[src/rtl/fir_coeff_pkg.sv]
// -----------------------------------------------------------------------------
// fir_coeff_pkg
// Shared definitions for the FIR coefficient loader: default widths and settle
// length, plus the loader's state encoding.
// -----------------------------------------------------------------------------
package fir_coeff_pkg;

   // Each coefficient is COEF_W bits; two of them fill one 32-bit register word
   localparam int COEF_W_DEFAULT        = 16;

   // Number of consecutive identical samples before a new word may be applied
   localparam int SETTLE_CYCLES_DEFAULT = 4;

   typedef enum logic [1:0] {
      ST_IDLE   = 2'd0,
      ST_SETTLE = 2'd1,
      ST_ARMED  = 2'd2
   } state_t;

endpackage

[src/rtl/fir_coeff_loader.sv]
// -----------------------------------------------------------------------------
// fir_coeff_loader
// Takes a coefficient word from a software register and swaps it into the
// active FIR coefficient pair only after the word has been stable for a
// number of cycles and a frame sync arrives, so the filter never sees a
// half-written or glitching coefficient set.
//
// Ports
//   user_clk     : single rising-edge clock
//   user_rst_n   : asynchronous active-low reset
//   reg_data     : register word, [31:16] -> b10, [15:0] -> b11
//   sync_in      : frame sync; coefficients only change on this event
//   en           : enables starting a new update from idle
//   b10, b11     : active signed coefficients
//   coeff_valid  : high once any update has been applied
//   update_pulse : one-cycle strobe per applied update
//   pending      : high while a candidate word is settling or armed
//   update_count : applied updates, wrapping modulo 256
// -----------------------------------------------------------------------------
module fir_coeff_loader
   import fir_coeff_pkg::*;
#(
   parameter int SETTLE_CYCLES = SETTLE_CYCLES_DEFAULT,
   parameter int COEF_W        = COEF_W_DEFAULT
) (
   input  logic                  user_clk,
   input  logic                  user_rst_n,
   input  logic [2*COEF_W-1:0]   reg_data,
   input  logic                  sync_in,
   input  logic                  en,
   output logic [COEF_W-1:0]     b10,
   output logic [COEF_W-1:0]     b11,
   output logic                  coeff_valid,
   output logic                  update_pulse,
   output logic                  pending,
   output logic [7:0]            update_count
);

   localparam int         WORD_W      = 2 * COEF_W;
   localparam logic [7:0] SETTLE_LAST = 8'(SETTLE_CYCLES - 1);

   state_t              state;
   state_t              state_next;
   logic [WORD_W-1:0]   reg_q;
   logic [WORD_W-1:0]   candidate;
   logic [WORD_W-1:0]   active;
   logic [7:0]          counter;
   logic [7:0]          counter_inc;
   logic                load_cand;
   logic                inc_cnt;
   logic                apply;

   assign counter_inc = counter + 8'd1;

   // Coefficients come straight from the active word; active is a register,
   // so the outputs are glitch-free
   assign b10     = active[WORD_W-1:COEF_W];
   assign b11     = active[COEF_W-1:0];
   assign pending = (state == ST_SETTLE) || (state == ST_ARMED);

   // State register
   always_ff @(posedge user_clk or negedge user_rst_n) begin
      if (!user_rst_n) begin
         state <= ST_IDLE;
      end else begin
         state <= state_next;
      end
   end

   // Next-state decode. A change of the sampled word always restarts the
   // settle window, and that restart wins over a sync arriving in the same
   // cycle, so a word that moved at the last moment is never applied.
   // The ARMED transition fires on the edge where the counter reaches
   // SETTLE_CYCLES-1.
   always_comb begin
      state_next = state;
      load_cand  = 1'b0;
      inc_cnt    = 1'b0;
      apply      = 1'b0;
      case (state)
         ST_IDLE: begin
            if (en && (reg_q != active)) begin
               load_cand  = 1'b1;
               state_next = ST_SETTLE;
            end
         end
         ST_SETTLE: begin
            if (reg_q != candidate) begin
               load_cand = 1'b1;
            end else begin
               inc_cnt = 1'b1;
               if (counter_inc >= SETTLE_LAST) begin
                  state_next = ST_ARMED;
               end
            end
         end
         ST_ARMED: begin
            if (reg_q != candidate) begin
               load_cand  = 1'b1;
               state_next = ST_SETTLE;
            end else if (sync_in) begin
               apply      = 1'b1;
               state_next = ST_IDLE;
            end
         end
         default: begin
            state_next = ST_IDLE;
         end
      endcase
   end

   // Datapath: input sampling register, candidate capture, settle counter
   // and the active word with its bookkeeping outputs
   always_ff @(posedge user_clk or negedge user_rst_n) begin
      if (!user_rst_n) begin
         reg_q        <= '0;
         candidate    <= '0;
         active       <= '0;
         counter      <= '0;
         coeff_valid  <= 1'b0;
         update_pulse <= 1'b0;
         update_count <= '0;
      end else begin
         reg_q        <= reg_data;
         update_pulse <= apply;
         if (load_cand) begin
            candidate <= reg_q;
            counter   <= '0;
         end else if (inc_cnt) begin
            counter <= counter_inc;
         end
         if (apply) begin
            active       <= candidate;
            coeff_valid  <= 1'b1;
            update_count <= update_count + 8'd1;
         end
      end
   end

endmodule

[config.mk]
export PLATFORM = ihp-sg13g2
export DESIGN_NAME = fir_coeff_loader
export DESIGN_NICKNAME = d
export VERILOG_FILES = /design/src/rtl/fir_coeff_pkg.sv /design/src/rtl/fir_coeff_loader.sv
export SDC_FILE = /design/constraint.sdc
export NUM_CORES = 1
export LEC_CHECK = 0
export BUFFER_PORTS_ARGS = -buffer_cell sg13g2_buf_2
export CORE_MARGIN = 20
export CORE_UTILIZATION = 57
export DETAILED_ROUTE_END_ITERATION = 10
export PLACE_DENSITY = 0.9
export SYNTH_ARGS = -nofsm -noshare
export SYNTH_HDL_FRONTEND = slang
export SYNTH_SLANG_ARGS = --single-unit
export TNS_END_PERCENT = 30
[constraint.sdc]
create_clock -name user_clk -period 1.8 [get_ports user_clk]
set_input_delay 0.09 -clock user_clk [delete_from_list [all_inputs] [get_ports user_clk]]
set_output_delay 0.09 -clock user_clk [all_outputs]
set_load 0.005 [all_outputs]
==> impl_metrics.json <==
{
  "final_layout_size_suffix_gt1_share_pct": 25.0,
  "io_pins": 79,
  "die_area_um2": 28200,
  "multi_input_area_um2": 3350,
  "worst_pin_slew_ps": 307,
  "areaGrowthSynthToFinish_pct": 24.5,
  "clock_sinks": 116,
  "critPathMaxStageDelay_ps": 230,
  "initial_core_util_pct": 58.5,
  "hold_viol": 0,
  "cts_tree": "built",
  "layout_setup_ws_ps": 70.1,
  "h-tree-depth": 5,
  "die_h_um": 168,
  "antenna_found_initial": 0,
  "ys.flop_type": "dfrbpq_1",
  "ys_ff_latch": 116,
  "path_class": "reg -> reg",
  "grtUsageTotal_pct": 8.87,
  "finalCritPeriodShare_pct": 96.1,
  "routabilityCongestion": 0.528,
  "cts_root_buf": "buf_4",
  "coreArea_um2": 15900,
  "maxSlewViolCount": 0,
  "synth.largest_area_cell": "dfrbpq_1",
  "synth_top_area_share_pct": 61.0,
  "viasPerCell": 6.39,
  "layout.cells.non_filler": 581,
  "setup_tns_ps": 0,
  "critical-path-slowest-cell": "nor4_1",
  "synth_compound_area_share_pct": 1.85,
  "synth_xor_area_share_pct": 11.4,
  "endpoint_kind": "flip-flop",
  "die_w_um": 168,
  "wl_metal4_um": 516,
  "post-route-drc-count": 0,
  "ir_drop_mv": 8.48,
  "synth_comb_area_leader": "multiplexers",
  "yosys-top-cells-area": "dfrbpq_1 (61%), mux2_1 (12%), xor2_1 (10%)",
  "max-slew-margin-rel_pct": 87.8,
  "place_hpwl_mm": 12.6,
  "globalRoute.totalOverflow": 0,
  "fill_cells": 609,
  "grt_pass1_wl_mm": 27.7,
  "n_tap_cell": 0,
  "crit_path_cell_trace": "xor2_1 -> nor4_1 -> nand4_1 -> buf_1 -> nor4_2 -> buf_8 -> buf_2 -> mux2_1",
  "startpoint_type": "flip-flop",
  "clockBufferDepth": 3,
  "fin_hold_ws_ps": 127,
  "drtIter0Drc": 229,
  "cellLeakagePower_uw": 0.372,
  "cts_made_buffers": 49,
  "crit_buf_inv": 3,
  "yosysSeqAreaShare_pct": 61.0,
  "synthMuxAreaShare_pct": 12.5,
  "power.density_nw_per_um2": 509,
  "clock.fmax_mhz": 578,
  "syn_nets": 424,
  "arrival_ps": 2040,
  "post-place-ws_ps": 25.2,
  "drv_cap": 0,
  "firstDrtPassIters": 4,
  "fanout_violations": 1,
  "drtAntennaViolNets": 0,
  "clkTransAtPathRegs_ps": 40,
  "vias": 3715,
  "port_buffers": 78,
  "synth-simple-area-share_pct": 10.0,
  "synth_cell_types": 25,
  "avgRoutedWirePerCell_um": 31.9,
  "fin_crit_ps": 1730,
  "finalSetupViolations": 0,
  "synth_most_common_cell": "dfrbpq_1",
  "cp.required_ps": 2110,
  "violations": "fanout limit",
  "row_count": 33,
  "wl_mm": 18.5,
  "worstPathMaxFanout": 8,
  "place_area_um2": 10100,
  "wl_metal2_mm": 10.7,
  "clk_latency_ps": 430,
  "grt_max_degree": 17,
  "run_status": "finished, violations left",
  "avgSynthCellArea_um2": 24.0,
  "skew_ps": 12.5,
  "synth_area_um2": 9320,
  "rsz0062_at_grt": "no",
  "place_inst": 485,
  "regArea_um2": 5680,
  "synth_common_cells": "dfrbpq_1 (116), xor2_1 (67), mux2_1 (64)",
  "min_path_type": "in -> reg",
  "design_area_um2": 11600,
  "wl_metal3_mm": 7.26,
  "yosys_warnings": 1,
  "synthCells": 388,
  "num-nets-final": 607,
  "path_delay_family": "simple AND/OR/NAND/NOR gates",
  "diodes": 0,
  "grt_pass1_vias": 3837
}
==> path summary, 6_finish.rpt <==
path | start | endpoint | slack [ps] | cells after the start
worst max-delay path | reg_q[13]$_DFF_PN0_ | active[25]$_DFFE_PN0P_ | 70 | 8
worst min-delay path | reg_data[17] | reg_q[17]$_DFF_PN0_ | 130 | 2
worst max register to register | reg_q[13]$_DFF_PN0_ | active[25]$_DFFE_PN0P_ | 70 | 8
worst min register to register | update_count[6]$_DFFE_PN0P_ | update_count[6]$_DFFE_PN0P_ | 300 | 1
max in group asynchronous | user_rst_n | reg_q[8]$_DFF_PN0_ | 880 | 5
min in group asynchronous | user_rst_n | active[23]$_DFFE_PN0P_ | 250 | 2
==> registers in the layout, summed over array words and instances (netlist names) <==
name,count
active,32
candidate,32
reg_q,32
counter,8
update_count,8
state,2
coeff_valid,1
update_pulse,1
==> logic make-up (layout without fill, tap and decap cells) <==
logic type | after synthesis | in the layout
buf+inv | 27 | 220
mux | 64 | 64
simple gates | 91 | 91
xor+xnor | 73 | 73
compound gates | 17 | 17
flops | 116 | 116
==> metal layers <==
metal | vias up | part of all wire [%] | global-route usage, %
Metal3 | 92 | 39 | 12.2
Metal1 | 1840 | - | -
Metal2 | 1783 | 58 | 24.8
Metal5 | - | 0 | 0
Metal4 | 0 | 2.8 | 0.0970
==> cell type report <==
type | instances | area share (%)
Timing Repair Buffer | 155 | 14.0
Sequential cell | 116 | 49.0
Clock inverter | 12 | 0.563
Inverter | 4 | 0.188
Multi-Input combinational cell | 245 | 28.9
Clock buffer | 49 | 7.38
==> through the flow <==
stage          total power [uW]  util (%)
2_1_floorplan              3640         -
3_3_place_gp               3720      63.3
3_5_place_dp               3730      63.3
4_1_cts                    5900      72.6
5_1_grt                    6070      72.9
6_report                   5910      72.9
==> layout by cell type (no fill, tap or decap), drive strengths merged <==
| cell | Yosys | layout |
|---|---|---|
| xnor2 | 6 | 6 |
| inv | 4 | 16 |
| nor2 | 6 | 6 |
| a221oi | 1 | 1 |
| dfrbpq | 116 | 116 |
| o21ai | 9 | 9 |
| nor4 | 19 | 19 |
| or2 | 4 | 4 |
| a22oi | 7 | 7 |
| nor3 | 3 | 3 |
| and2 | 10 | 10 |
| or4 | 6 | 6 |
| dlygate4sd3 | 0 | 35 |
| or3 | 1 | 1 |
| buf | 23 | 169 |
| and3 | 1 | 1 |
| nand4 | 20 | 20 |
| mux2 | 64 | 64 |
| nand2 | 8 | 8 |
| xor2 | 67 | 67 |
| nand3 | 13 | 13 |
==> repair_timing <==
item,CTS,global route
hold buffers,35,0
hold endpoints to repair,36,0
resized for setup,0,8
setup buffers,0,0
endpoints found under the setup margin,0,60
==> where the power goes <==
group	switching, uW	internal, uW
combinational	85.5	120
sequential	48.3	3500
clock	816	1340
total	950	4960
No activity file was read; power rests on OpenSTA's default activity.
